$ cat src/rtl/ser_pkg.sv
// Shared definitions for the serializer transmit path and its downstream deserializer.
package ser_pkg;

  localparam int SER_DATA_W = 8;

  typedef enum logic [1:0] {
    IDLE  = 2'd0,
    LOAD  = 2'd1,
    SHIFT = 2'd2,
    GAP   = 2'd3
  } ser_state_t;

endpackage

$ cat src/rtl/serializer_tx_if.sv
// Parallel word handshake into serializer_tx: source drives data/valid, block returns ready.
interface serializer_tx_if import ser_pkg::*; #(
  parameter int DATA_W = SER_DATA_W
) ();

  logic [DATA_W-1:0] in_data;
  logic              in_valid;
  logic              in_ready;

  modport master (output in_data, output in_valid, input in_ready);
  modport slave  (input in_data, input in_valid, output in_ready);

endinterface

$ cat src/rtl/ser_fifo.sv
// Small power-of-two FIFO with occupancy count; head word is read combinationally from storage.
module ser_fifo #(
  parameter int DATA_W = 8,
  parameter int DEPTH  = 2
) (
  input  logic              clk,
  input  logic              reset,
  input  logic              push,
  input  logic              pop,
  input  logic [DATA_W-1:0] wr_data,
  output logic [DATA_W-1:0] rd_data,
  output logic              full,
  output logic              empty
);

  localparam int PTR_W = (DEPTH > 1) ? $clog2(DEPTH) : 1;

  logic [DATA_W-1:0] mem [DEPTH];
  logic [PTR_W-1:0]  wr_ptr;
  logic [PTR_W-1:0]  rd_ptr;
  logic [PTR_W:0]    count;
  logic              do_push;
  logic              do_pop;

  // A push into a full FIFO is only safe when the head leaves in the same cycle.
  assign do_push = push && (!full || pop);
  assign do_pop  = pop && !empty;

  assign full    = (count == (PTR_W+1)'(DEPTH));
  assign empty   = (count == '0);
  assign rd_data = mem[rd_ptr];

  always_ff @(posedge clk or posedge reset) begin
    if (reset) begin
      wr_ptr <= '0;
      rd_ptr <= '0;
      count  <= '0;
    end else begin
      if (do_push) wr_ptr <= wr_ptr + 1'b1;
      if (do_pop)  rd_ptr <= rd_ptr + 1'b1;
      case ({do_push, do_pop})
        2'b10:   count <= count + 1'b1;
        2'b01:   count <= count - 1'b1;
        default: count <= count;
      endcase
    end
  end

  always_ff @(posedge clk) begin
    if (do_push) mem[wr_ptr] <= wr_data;
  end

endmodule

$ cat src/rtl/serializer_tx.sv
// Parallel-to-serial transmitter: buffered words go out LSB first, each framed by a load strobe.
module serializer_tx import ser_pkg::*; #(
  parameter int DATA_W     = SER_DATA_W,
  parameter int FIFO_DEPTH = 2,
  parameter int GAP_CYCLES = 0
) (
  input  logic           clk,
  input  logic           reset,
  serializer_tx_if.slave in_if,
  output logic           load_out,
  output logic           serial_out,
  output logic           busy,
  output logic           frame_done
);

  localparam int                IDX_W    = (DATA_W > 1) ? $clog2(DATA_W) : 1;
  localparam logic [IDX_W-1:0]  LAST_IDX = IDX_W'(DATA_W - 1);
  localparam bit                HAS_GAP  = (GAP_CYCLES > 0);
  localparam logic [3:0]        GAP_LAST = 4'(HAS_GAP ? GAP_CYCLES - 1 : 0);

  ser_state_t        state, state_nxt;
  logic [DATA_W-1:0] shreg, shreg_nxt;
  logic [IDX_W-1:0]  bit_idx, bit_idx_nxt;
  logic [3:0]        gap_cnt, gap_cnt_nxt;
  logic              frame_end;

  logic              fifo_push;
  logic              fifo_pop;
  logic              fifo_full;
  logic              fifo_empty;
  logic [DATA_W-1:0] fifo_head;

  assign in_if.in_ready = !fifo_full;
  assign fifo_push      = in_if.in_valid && !fifo_full;

  ser_fifo #(
    .DATA_W (DATA_W),
    .DEPTH  (FIFO_DEPTH)
  ) u_fifo (
    .clk     (clk),
    .reset   (reset),
    .push    (fifo_push),
    .pop     (fifo_pop),
    .wr_data (in_if.in_data),
    .rd_data (fifo_head),
    .full    (fifo_full),
    .empty   (fifo_empty)
  );

  always_ff @(posedge clk or posedge reset) begin
    if (reset) begin
      state   <= IDLE;
      shreg   <= '0;
      bit_idx <= '0;
      gap_cnt <= '0;
    end else begin
      state   <= state_nxt;
      shreg   <= shreg_nxt;
      bit_idx <= bit_idx_nxt;
      gap_cnt <= gap_cnt_nxt;
    end
  end

  always_comb begin
    state_nxt   = state;
    shreg_nxt   = shreg;
    bit_idx_nxt = bit_idx;
    gap_cnt_nxt = gap_cnt;
    fifo_pop    = 1'b0;
    load_out    = 1'b0;
    serial_out  = 1'b0;
    busy        = 1'b1;
    frame_done  = 1'b0;
    frame_end   = 1'b0;

    case (state)
      IDLE: begin
        busy = 1'b0;
        if (!fifo_empty) begin
          fifo_pop  = 1'b1;
          shreg_nxt = fifo_head;
          state_nxt = LOAD;
        end
      end
      LOAD: begin
        load_out    = 1'b1;
        bit_idx_nxt = '0;
        state_nxt   = SHIFT;
      end
      SHIFT: begin
        serial_out  = shreg[0];
        shreg_nxt   = shreg >> 1;
        bit_idx_nxt = bit_idx + 1'b1;
        if (bit_idx == LAST_IDX) begin
          frame_done  = 1'b1;
          bit_idx_nxt = '0;
          if (HAS_GAP) begin
            gap_cnt_nxt = '0;
            state_nxt   = GAP;
          end else begin
            frame_end = 1'b1;
          end
        end
      end
      GAP: begin
        gap_cnt_nxt = gap_cnt + 1'b1;
        if (gap_cnt == GAP_LAST) frame_end = 1'b1;
      end
      default: state_nxt = IDLE;
    endcase

    // Last shift or last gap cycle chains straight into the next LOAD when a word is waiting.
    if (frame_end) begin
      if (!fifo_empty) begin
        fifo_pop  = 1'b1;
        shreg_nxt = fifo_head;
        state_nxt = LOAD;
      end else begin
        state_nxt = IDLE;
      end
    end
  end

endmodule

$ cat src/flat_wrapper.sv
// flat-port wrapper written by rule: the top's interface ports become plain ports
module serializer_tx_flat import ser_pkg::*;
#(
  parameter int DATA_W     = SER_DATA_W,
  parameter int FIFO_DEPTH = 2,
  parameter int GAP_CYCLES = 0
)
  (clk, reset, load_out, serial_out, busy, frame_done, in_if_in_data, in_if_in_valid, in_if_in_ready);
  serializer_tx_if #(.DATA_W(DATA_W)) in_if_i ();
  input  logic clk;
  input  logic reset;
  output logic load_out;
  output logic serial_out;
  output logic busy;
  output logic frame_done;
  input wire logic [$bits(in_if_i.in_data)-1:0] in_if_in_data;
  input wire logic [$bits(in_if_i.in_valid)-1:0] in_if_in_valid;
  output wire logic [$bits(in_if_i.in_ready)-1:0] in_if_in_ready;
  assign in_if_i.in_data = in_if_in_data;
  assign in_if_i.in_valid = in_if_in_valid;
  assign in_if_in_ready = in_if_i.in_ready;
  serializer_tx #(.DATA_W(DATA_W), .FIFO_DEPTH(FIFO_DEPTH), .GAP_CYCLES(GAP_CYCLES)) u_core (.clk(clk), .reset(reset), .in_if(in_if_i), .load_out(load_out), .serial_out(serial_out), .busy(busy), .frame_done(frame_done));
endmodule
$ cat config.mk
export PLATFORM = asap7
export DESIGN_NAME = serializer_tx_flat
export DESIGN_NICKNAME = d
export VERILOG_FILES = /design/src/rtl/ser_pkg.sv /design/src/rtl/serializer_tx_if.sv /design/src/rtl/ser_fifo.sv /design/src/rtl/serializer_tx.sv /design/src/flat_wrapper.sv
export SDC_FILE = /design/constraint.sdc
export NUM_CORES = 1
export LEC_CHECK = 0
export BUFFER_PORTS_ARGS = -buffer_cell BUFx2_ASAP7_75t_R
export CAP_MARGIN = 20
export CELL_PAD_IN_SITES_DETAIL_PLACEMENT = 1
export CELL_PAD_IN_SITES_GLOBAL_PLACEMENT = 1
export CORE_MARGIN = 2
export CORE_UTILIZATION = 36
export CORNER = WC
export DETAILED_ROUTE_END_ITERATION = 8
export PLACE_DENSITY_LB_ADDON = 0.08
export RECOVER_POWER = 25
export SYNTH_ARGS = -nofsm -noshare
export SYNTH_HDL_FRONTEND = slang
export SYNTH_SLANG_ARGS = --single-unit
$ cat constraint.sdc
# times in ps, capacitances in fF
create_clock -name clk -period 835 [get_ports clk]
set_clock_uncertainty 5 [all_clocks]
set_input_delay 41.75 -clock clk [delete_from_list [all_inputs] [get_ports clk]]
set_output_delay 41.75 -clock clk [all_outputs]
set_load 2 [all_outputs]
==> results of run 1 <==
## power by group
part           switching [W]  internal [W]  leakage, nW  total (W)
combinational      0.0000407     0.0000498          166  0.0000906
clock              0.0000145     0.0000104         12.0  0.0000249
sequential         0.0000226     0.0000723         98.8  0.0000950
## cell families after synthesis
| family | after synthesis |
|---|---|
| DFF | 37 |
| buffers and inverters | 29 |
| other | 1 |
| xor gates and xnor gates | 9 |
| and+or+nand+nor | 56 |
| AOI/OAI and AO/OA | 47 |
## cell type report
cell class | count | area, um2
Clock buffer | 7 | 0.656
Clock inverter | 1 | 0.117
Fill cell | 469 | 41.0
Inverter | 14 | 0.627
Multi-Input combinational cell | 112 | 12.3
Sequential cell | 37 | 12.6
Tap cell | 62 | 1.81
Tie cell | 21 | 0.919
Timing Repair Buffer | 26 | 1.90
## metal layers
layer  vias to the layer above  part of all wire (%)
M3                          58                    50
M7                           -                     0
M4                          15                   4.9
M1                         647                     -
M6                           0                     0
M5                           0                   2.8
M2                         904                    42
## layout by cell type, fill, tap and decap left out
cell,count
BUFx2,31
OA211x2,1
AND3x1,2
DFFHQNx1,16
OR3x1,5
AO32x1,7
XOR2x2,3
AND2x2,1
AND4x1,1
OR2x2,5
TIEHIx1,21
NAND2x1,23
INVx2,1
NOR3x2,1
AO21x1,9
AND2x4,1
OR4x2,1
NOR2x1,14
AO211x2,2
OAI22x1,3
DFFASRHQNx1,21
INVx6,1
INVx1,13
NOR2x2,1
XNOR2x2,6
OA21x2,13
AO221x2,4
BUFx4f,1
AOI21x1,1
BUFx8,1
OR2x4,1
OAI21x1,7
## synthesized netlist by cell type (2+ instances only)
cell type	number
DFFHQNx1	16
BUFx3	7
BUFx2	6
NOR2x1	14
NAND2x1	23
AO21x1	9
OR2x2	5
XOR2x2	3
AND3x1	2
DFFASRHQNx1	21
XNOR2x2	6
AO32x1	7
OAI22x1	3
AO221x2	4
INVx1	13
AO211x2	2
OA21x2	13
OR3x1	5
OAI21x1	7
## sequential cells by signal, summed over array words and instances, names as in the netlist
name	cells
u_core.u_fifo.mem	16
u_core.shreg	8
u_core.gap_cnt	4
u_core.bit_idx	3
u_core.state	2
u_core.u_fifo.count	2
u_core.u_fifo.rd_ptr	1
u_core.u_fifo.wr_ptr	1
## path summary, 6_finish.rpt
check,end,slack [ps],cells past startpoint
setup / recovery,load_out,372,3
max in group asynchronous,u_core.bit_idx[0],775,3
hold / removal,u_core.state[0],3,3
setup reg to reg,u_core.bit_idx[2],407,4
min in group clk,u_core.u_fifo.mem[0][4],4,3
hold reg to reg,u_core.u_fifo.mem[1][0],91,2
## critical path, cell delays in order, from the launching register on
cell,delay [ps]
DFFASRHQNx1,173
INVx1,74
AND2x2,53
BUFx2,34
## what timing repair did
item | in CTS | in global routing
hold buffers | 8 | 2
endpoints found under the hold margin | 16 | 2
endpoints found under the setup margin | 0 | 0
## through the flow
| stage | instance area, um2 | hold slack (ps) | setup WS, ps | instances |
|---|---|---|---|---|
| global route | 30.9 | 0.268 | 349 | 280 |
| CTS | 30.8 | 1.63 | 369 | 278 |
| detailed placement | 29.4 | 77.5 | 418 | 262 |
| floorplan | 27.9 | 49.5 | 473 | 199 |
| finish | 30.9 | 3.13 | 372 | 280 |
| global placement | 29.4 | 77.2 | 425 | 262 |
==> summary.md, run 1 <==
| Metric | Value |
|---|---|
| Status | finished clean |
| Skew-Pair Late Insertion Delay | 82 ps |
| Synth unique cells | 32 |
| Slew HR | 42.8% |
| Worst-path clk slew | 57 ps |
| Critical Path End Type | primary output |
| Routing usage on M3 | 7.41% |
| Diodes inserted | 0 |
| H-tree Lvls | 2 |
| Final #Nets | 228 |
| Post-synthesis xor/xnor area fraction | 5.34% |
| P_leak | 277 nW |
| Final setup violation count | 0 |
| # resized after CTS | 0 |
| Sequential area share after synthesis | 46.7% |
| CTS Buf Count | 5 |
| Main synth FF type | DFFASRHQNx1 |
| CP Class | flip-flop to primary output |
| Core area | 71.9 um2 |
| M2 Use GR | 8.04% |
| Share of the synthesized area in the top cell type | 29.5% |
| Post-synth ARST share | 56.8% |
| Worst-margin pin slew | 183 ps |
| Max-cap check violation count | 0 |
| Total Wirelength | 471 um |
| Slew Limit Fails | 0 |
| Register bit total from synthesis | 37 |
| GR peak layer | M2 |
| Row count | 31 |
| Largest area contributor in the netlist | DFFASRHQNx1 |
| R2r startpoint | u_core.state[0] |
| Clock tree root buffer cell | BUFx2 |
| Largest family of logic cells by synthesized area | compound AO/OA/AOI/OAI gates |
| Post-synthesis simple-gate area fraction | 19.6% |
| Yosys warnings | 1 |
| M4 Resource Use GR | 1.51% |
| Peak VDD IR | 1110 uV |
| CTS Sinks | 37 |
| Synth-to-Final Area Change | 14.4% |
| Length of routed wiring on M2 | 199 um |
| Drt first pass iters | 4 |
| Starting DRT DRC Count | 18 |
| Total Power | 0.000211 W |
| Hold Violations, Final | 0 |
| Port Buffers | 15 |
| GRT Total Usage | 3.73% |
| Final Util | 43.0% |
| TritonCTS clock tree | built |
| WP data arrival | 416 ps |
| Per-cell routed wire length | 1.68 um |
| Compound-gate portion of the synthesized area | 20.5% |
| Post-route ant nets | 0 |
| Share of layout cells above drive strength 1 | 34.4% |
| Synthesized-area fraction occupied by adder cells | 0% |
| Startpoint Class | flip-flop |
| WL M3 | 234 um |
| Post-Syn Area | 27.0 um2 |
| Largest net degree at the start of global routing | 22 |
| Tightest Hold Check Type | input port to asynchronous set/reset pin |
| Final GP Congestion | 0.525 |
| Gate Count Post-Synth | 179 |
| TNS Setup | 0 ps |
| Drt drc | 0 |
| M4 WL post-DR | 23 um |
| Vias in the first global route | 1636 |
| Initial Util | 37.6% |
| Worst setup path start | u_core.state[0] |
| Die footprint | 160 um2 |
| Max Freq | 2160 MHz |
| Vias | 1624 |
| Tcrit/Tclk final | 55.4% |
| Die height | 12.7 um |
| RSZ-0062 raised after global routing | no |
| Synth top area cells | DFFASRHQNx1 29%, DFFHQNx1 17%, NAND2x1 7.4%, OA21x2 4.9%, NOR2x1 4.5% |
| Post-CTS Setup Bufs | 0 |
| Min Tclk post-route | 463 ps |
| DIE WIDTH | 12.7 um |
| Clk buf depth | 2 |
| Dpl hpwl | 355 um |
| WP data required | 788 ps |
| Mean post-synth cell area | 0.151 um2 |
| I/O pins | 16 |
| Cell Pwr Density | 6810 nW/um2 |
| First-pass GRT wire length | 790 um |
| Total gr overflow | 0 |
| Via density | 5.80 |
| Critical Path Fanout Max | 13 |
Note: power is estimated with default switching activity, not from simulation.
==> run 2: changes to the inputs <==
- ABC_AREA: unset -> 1
- clock period: 835 -> 430 ps (I/O delays scaled with it)
==> run 2 against run 1 <==
  * Cell count grew 19%
  * Critical endpoint is now serial_out
  * Highest routed layer unchanged
  * Synthesized cell count grew 12%
  * Non-clock buffer count grew 23
  * Total power grew 120%
  * Combinational power grew to 2.6 times the previous value
  * Critical path type unchanged
  * Clock-buffer cell count shrank 1
  * Sequential share of layout area shrank 4.6 points
==> summary.md, run 2 <==
| Metric | Value |
|---|---|
| Status | finished clean |
| Post-synthesis simple-gate area fraction | 21.9% |
| Max FFs per register | 16 |
| Most used cell, CP | BUFx2 |
| Dpl cell area | 32.1 um2 |
| Post-Syn Area | 28.4 um2 |
| Per-cell routed wire length | 1.49 um |
| Main synth FF type | DFFASRHQNx1 |
| Slew Limit Fails | 0 |
| Final GP Congestion | 0.548 |
| TritonCTS clock tree | built |
| Largest area contributor in the netlist | DFFASRHQNx1 |
| Peak VDD IR | 2720 uV |
| Synthesized-area fraction occupied by adder cells | 0% |
| Post-Layout Cell Count | 334 |
| Core area | 76.0 um2 |
| Hold Violations, Final | 0 |
| Worst-path clk slew | 61 ps |
| CP Class | flip-flop to primary output |
| Min Tclk post-route | 406 ps |
| WP data arrival | 379 ps |
| Vias | 1808 |
| Biggest register | u_core.u_fifo.mem |
| Sequential area share after synthesis | 44.5% |
| Combinational power share | 50.8% |
| Final setup violation count | 0 |
| Crit path capture | serial_out |
| Dpl hpwl | 373 um |
| Most frequent cells in the layout | 54 x BUFx2, 27 x INVx1, 21 x AO21x1, 21 x DFFASRHQNx1, 21 x TIEHIx1 |
| Worst Path Buf+Inv | 3 |
| Synth-to-Final Area Change | 22.7% |
| Diodes inserted | 0 |
| Register bit total from synthesis | 37 |
| Worst-margin pin slew | 154 ps |
| # resized after CTS | 0 |
| Sw power | 0.000174 W |
| Clk network pwr share | 12.8% |
| Slowest-stage cell, CP | DFFASRHQNx1 |
| Max-cap check violation count | 0 |
| Post-Place Cells | 302 |
| Post-synthesis xor/xnor area fraction | 4.52% |
| Max Freq | 2470 MHz |
| Starting DRT DRC Count | 20 |
| Design Area, Final | 34.8 um2 |
| First-pass GRT wire length | 838 um |
| Row count | 32 |
| Share of the synthesized area in the top cell type | 28.1% |
| Critical Path End Type | primary output |
| Critical Path Fanout Max | 8 |
| Tcrit/Tclk final | 94.3% |
| Sequential share of power | 36.3% |
| Die height | 12.9 um |
| Final Util | 45.8% |
| Via density | 5.41 |
| RSZ-0062 raised after global routing | no |
| Drt drc | 0 |
| TNS Setup | 0 ps |
| I/O pins | 16 |
| Final #Nets | 280 |
| Tightest Hold Check Type | input port to flip-flop |
| Skew-Pair Late Insertion Delay | 82 ps |
| Drt first pass iters | 3 |
| CTS Buf Count | 5 |
| Post-synth ARST share | 56.8% |
| DIE WIDTH | 12.9 um |
| Clock tree root buffer cell | BUFx2 |
| Initial Util | 37.3% |
| Largest net degree at the start of global routing | 18 |
| Synth unique cells | 28 |
| Yosys warnings | 1 |
| Most common library cell in the layout ignoring fill and taps | BUFx2 |
| Fillers | 513 |
| GRT Total Usage | 3.87% |
| Biggest regs | u_core.u_fifo.mem (16), u_core.shreg (8), u_core.gap_cnt (4) |
| Die footprint | 166 um2 |
| Startpoint Class | flip-flop |
| Cell Pwr Density | 13300 nW/um2 |
| Slew HR | 52.0% |
| CP cell instances | INVx2, NOR2x2, BUFx2, AND2x2, BUFx2 |
| WP depth | 5 |
| H-tree Lvls | 2 |
| Reg2reg setup slack | 32 ps |
| Commonest cells in the netlist | 27 x INVx1, 21 x AO21x1, 21 x DFFASRHQNx1 |
| Largest family of logic cells by synthesized area | simple AND/OR/NAND/NOR gates |
| P_leak | 322 nW |
| Vias in the first global route | 1843 |
| Gate Count Post-Synth | 201 |
| Total gr overflow | 0 |
| Clk buf depth | 2 |
| Top cell family by delay on the critical path | flip-flops |
| Synth top area cells | DFFASRHQNx1 28%, DFFHQNx1 16%, AO22x1 6.9%, AO21x1 6.5%, NAND2x1 4.9% |
| Pint | 0.000287 W |
| WP data required | 404 ps |
| Post-route ant nets | 0 |
| Total Wirelength | 496 um |
| Slowest Stage Delay on Critical Path | 117 ps |
| Worst hold slack | 5.62 ps |
| Compound-gate portion of the synthesized area | 20.8% |
| Count leader, synth | INVx1 |
| Reg2reg end | u_core.u_fifo.mem[1][4] |
| R2r startpoint | u_core.u_fifo.count[1] |
| CTS Sinks | 37 |
| Worst setup path start | u_core.state[0] |
| FF-to-FF path depth | 7 |
| Mean post-synth cell area | 0.141 um2 |
| Switching Share | 37.8% |
| Port Buffers | 15 |
| Share of layout cells above drive strength 1 | 33.3% |
## run 2: changes by cell type in the layout (fill, tap and decap cells not counted), sizes merged, moves of 6 or more
cell,previous run,this run
BUF,33,55
AO21,9,21
AND3,2,9
AO32,7,1
AOI21,1,7
INV,15,33
AO22,0,15
## run 2: kinds of logic (layout without fill, tap and decap cells)
family                    count (synthesis)  count (layout)
xor gates and xnor gates                  8               8
and+or+nand+nor                          61              61
DFF                                      37              37
other                                     1              21
buffers and inverters                    39              88
AOI/OAI and AO/OA                        55              55
## run 2: how the worst min path moves through the flow
stage / cells after the start / to / from
floorplan: 1 / u_core.u_fifo.mem[1][5] / in_if_in_data[5]
global placement: 2 / u_core.u_fifo.mem[1][3] / in_if_in_data[3]
detailed placement: 2 / u_core.u_fifo.mem[1][3] / in_if_in_data[3]
CTS: 4 / u_core.u_fifo.mem[0][2] / in_if_in_data[2]
global route: 4 / u_core.u_fifo.mem[0][4] / in_if_in_data[4]
finish: 5 / u_core.u_fifo.count[0] / in_if_in_valid
## run 2: per-stage QoR
stage | power [W] | setup slack [ps]
4_1_cts | 0.000466 | 19.8
5_1_grt | 0.000483 | 7.17
6_report | 0.000461 | 24.4
3_3_place_gp | 0.000404 | 30.3
2_1_floorplan | 0.000378 | 32.7
3_5_place_dp | 0.000404 | 20.5
## run 2: layer usage
| layer | up-vias | global-route usage [%] | wire [um] |
|---|---|---|---|
| M1 | 765 | - | - |
| M2 | 982 | 8.30 | 217 |
| M3 | 44 | 7.99 | 240 |
| M4 | 17 | 1.37 | 23 |
| M5 | 0 | 1.11 | 15 |
| M6 | 0 | 0 | 0 |
| M7 | - | 0 | 0 |
## run 2: what timing repair did
action                                 4_1_cts  5_1_grt
hold buffers                                18        4
setup endpoints to repair                    1        0
endpoints found under the hold margin       26        4
setup buffers                                2        0
## run 2: layout make-up
| class | instances | area, um2 | share of cell area (%) |
|---|---|---|---|
| flip-flops and latches | 37 | 12.6 | 36.3 |
| repair buffers | 49 | 3.57 | 10.3 |
| clock buffers | 6 | 0.802 | 2.30 |
| multi-input cells | 124 | 13.4 | 38.5 |
| clock inverters | 2 | 0.175 | 0.503 |
| tie cells | 21 | 0.919 | 2.64 |
| well taps | 64 | 1.87 | 5.36 |
| inverters | 31 | 1.46 | 4.19 |
## run 2: power groups by stage
| stage | Combinational [W] | Clock [W] | Sequential [W] |
|---|---|---|---|
| finish | 0.000235 | 0.0000592 | 0.000168 |
| global route | 0.000250 | 0.0000627 | 0.000170 |
| CTS | 0.000238 | 0.0000604 | 0.000168 |
| detailed placement | 0.000231 | 0 | 0.000172 |
| global placement | 0.000232 | 0 | 0.000172 |
| floorplan | 0.000205 | 0 | 0.000172 |
## run 2: tightest hold or removal path, delay by kind of cell
kind	cells	cell delay (ps)
buf+inv	1	20
simple gates	4	83
==> run 3: changes to the inputs <==
- ABC_AREA: 1 -> unset
==> run 3 against run 2 <==
  * Cell count decreased by 13%
  * Critical endpoint is now frame_done
  * Global-route usage decreased by 0.15 points
  * Highest routed layer unchanged
  * Sequential power increased by 7%
  * Clock-buffer cell count increased by 1
  * Via count decreased by 6.7%
  * Setup slack improved by 26 ps
  * Core utilization decreased by 1.8 points
  * Routed wire length decreased by 4.8%
  * Total power decreased by 12%
==> summary.md, run 3 (same netlist as run 1, synthesis figures left out) <==
| Metric | Value |
|---|---|
| Final #Nets | 239 |
| CTS Sinks | 37 |
| Post-CTS Setup Bufs | 0 |
| TritonCTS clock tree | built |
| Startpoint Class | flip-flop |
| Clock tree root buffer cell | BUFx2 |
| Final setup violation count | 0 |
| Starting DRT DRC Count | 36 |
| Cell Pwr Density | 12900 nW/um2 |
| Die footprint | 160 um2 |
| GRT Total Usage | 3.72% |
| Skew-Pair Late Insertion Delay | 79 ps |
| Hold Buf Count CTS | 18 |
| Vias in the first global route | 1704 |
| Share of layout cells above drive strength 1 | 37.6% |
| Drt first pass iters | 4 |
| Total Wirelength | 472 um |
| Most frequent cells in the layout | 43 x BUFx2, 23 x NAND2x1, 21 x DFFASRHQNx1, 21 x TIEHIx1, 16 x DFFHQNx1 |
| Peak VDD IR | 2040 uV |
| Slew Limit Fails | 0 |
| WP data arrival | 353 ps |
| TNS Setup | 0 ps |
| Final GP Congestion | 0.514 |
| Tcrit/Tclk final | 88.4% |
| Biggest register | u_core.u_fifo.mem |
| Hold Violations, Final | 0 |
| Critical Path End Type | primary output |
| H-tree Lvls | 2 |
| Clk buf depth | 2 |
| Status | finished clean |
| Worst setup path start | u_core.state[1] |
| RSZ-0062 raised after global routing | no |
| Dpl hpwl | 359 um |
| Total gr overflow | 0 |
| Tightest Hold Check Type | input port to asynchronous set/reset pin |
| First-pass GRT wire length | 783 um |
| Via density | 5.79 |
| CP Class | flip-flop to primary output |
| Per-cell routed wire length | 1.62 um |
| R2r startpoint | u_core.bit_idx[0] |
| Critical Path Fanout Max | 6 |
| Max FFs per register | 16 |
| Largest net degree at the start of global routing | 17 |
| Die height | 12.7 um |
| Biggest regs | u_core.u_fifo.mem (16), u_core.shreg (8), u_core.gap_cnt (4) |
| Slew HR | 33.0% |
| I/O pins | 16 |
| Post-route ant nets | 0 |
| DIE WIDTH | 12.7 um |
| Most common library cell in the layout ignoring fill and taps | BUFx2 |
| Vias | 1686 |
| Max-cap check violation count | 0 |
| Design Area, Final | 31.6 um2 |
| Diodes inserted | 0 |
| Synth-to-Final Area Change | 16.8% |
| Row count | 31 |
| Max Freq | 2630 MHz |
| Initial Util | 37.6% |
| Worst-path clk slew | 56 ps |
| Dpl cell area | 29.6 um2 |
| # resized after CTS | 0 |
| Port Buffers | 15 |
| Min Tclk post-route | 380 ps |
| Core area | 71.9 um2 |
| Worst-margin pin slew | 214 ps |
| CTS Buf Count | 5 |
| P_leak | 285 nW |
| Drt drc | 0 |
| WP data required | 404 ps |
-- run 3: cell count changes in the layout (fill, tap and decap cells not counted), moves of 6 or more --
| cell | delta |
|---|---|
| BUFx2 | -11 |
| AOI21x1 | -6 |
| AO22x1 | -15 |
| INVx1 | -14 |
| AO21x1 | -12 |
| NAND2x1 | +7 |
| AO32x1 | +6 |
| AND3x1 | -7 |
-- run 3: area by class of cell --
type / instances / area, um2
Clock buffer: 7 / 0.554
Clock inverter: 1 / 0.0729
Fill cell: 457 / 40.3
Inverter: 14 / 0.627
Multi-Input combinational cell: 112 / 12.3
Sequential cell: 37 / 12.6
Tap cell: 62 / 1.81
Tie cell: 21 / 0.919
Timing Repair Buffer: 37 / 2.70
-- run 3: metrics by stage --
stage               hold WS, ps  setup slack (ps)  power, W  util [%]  std cells
CTS                        9.33              43.4  0.000412      43.9        291
global route               11.5              31.3  0.000426      43.9        291
detailed placement         57.7              60.0  0.000369      41.2        265
finish                     9.06              50.0  0.000408      43.9        291
global placement           57.0              66.9  0.000366      41.2        265
floorplan                  29.2              67.5  0.000363         -        199
-- run 3: metal layers --
layer	global-route usage (%)	wire length, um	vias up
M6	0	0	0
M7	0	0	-
M4	1.41	25	16
M1	-	-	669
M3	7.69	235	48
M5	1.23	15	0
M2	7.72	195	953
-- run 3: report_power, final --
group          switching (W)  leakage, nW  internal (W)  total (W)
sequential         0.0000378         98.8      0.000142   0.000180
combinational      0.0000869          177     0.0000997   0.000187
clock              0.0000264         8.60     0.0000151  0.0000416
total               0.000151          285      0.000257   0.000408
-- run 3: final timing paths --
check | end | depth (start not counted) | slack (ps)
worst max register to register | u_core.u_fifo.rd_ptr | 4 | 51
worst min-delay path | u_core.shreg[6] | 3 | 9
worst min register to register | u_core.u_fifo.mem[1][5] | 2 | 92
max in group asynchronous | u_core.shreg[7] | 4 | 279
worst max-delay path | frame_done | 3 | 50
min in group clk | u_core.u_fifo.mem[0][6] | 4 | 15
-- run 3: worst max-delay path, cell delays in order, from the launching register on --
cell         delay (ps)
DFFASRHQNx1         141
INVx2                43
AND3x1               52
BUFx2                38
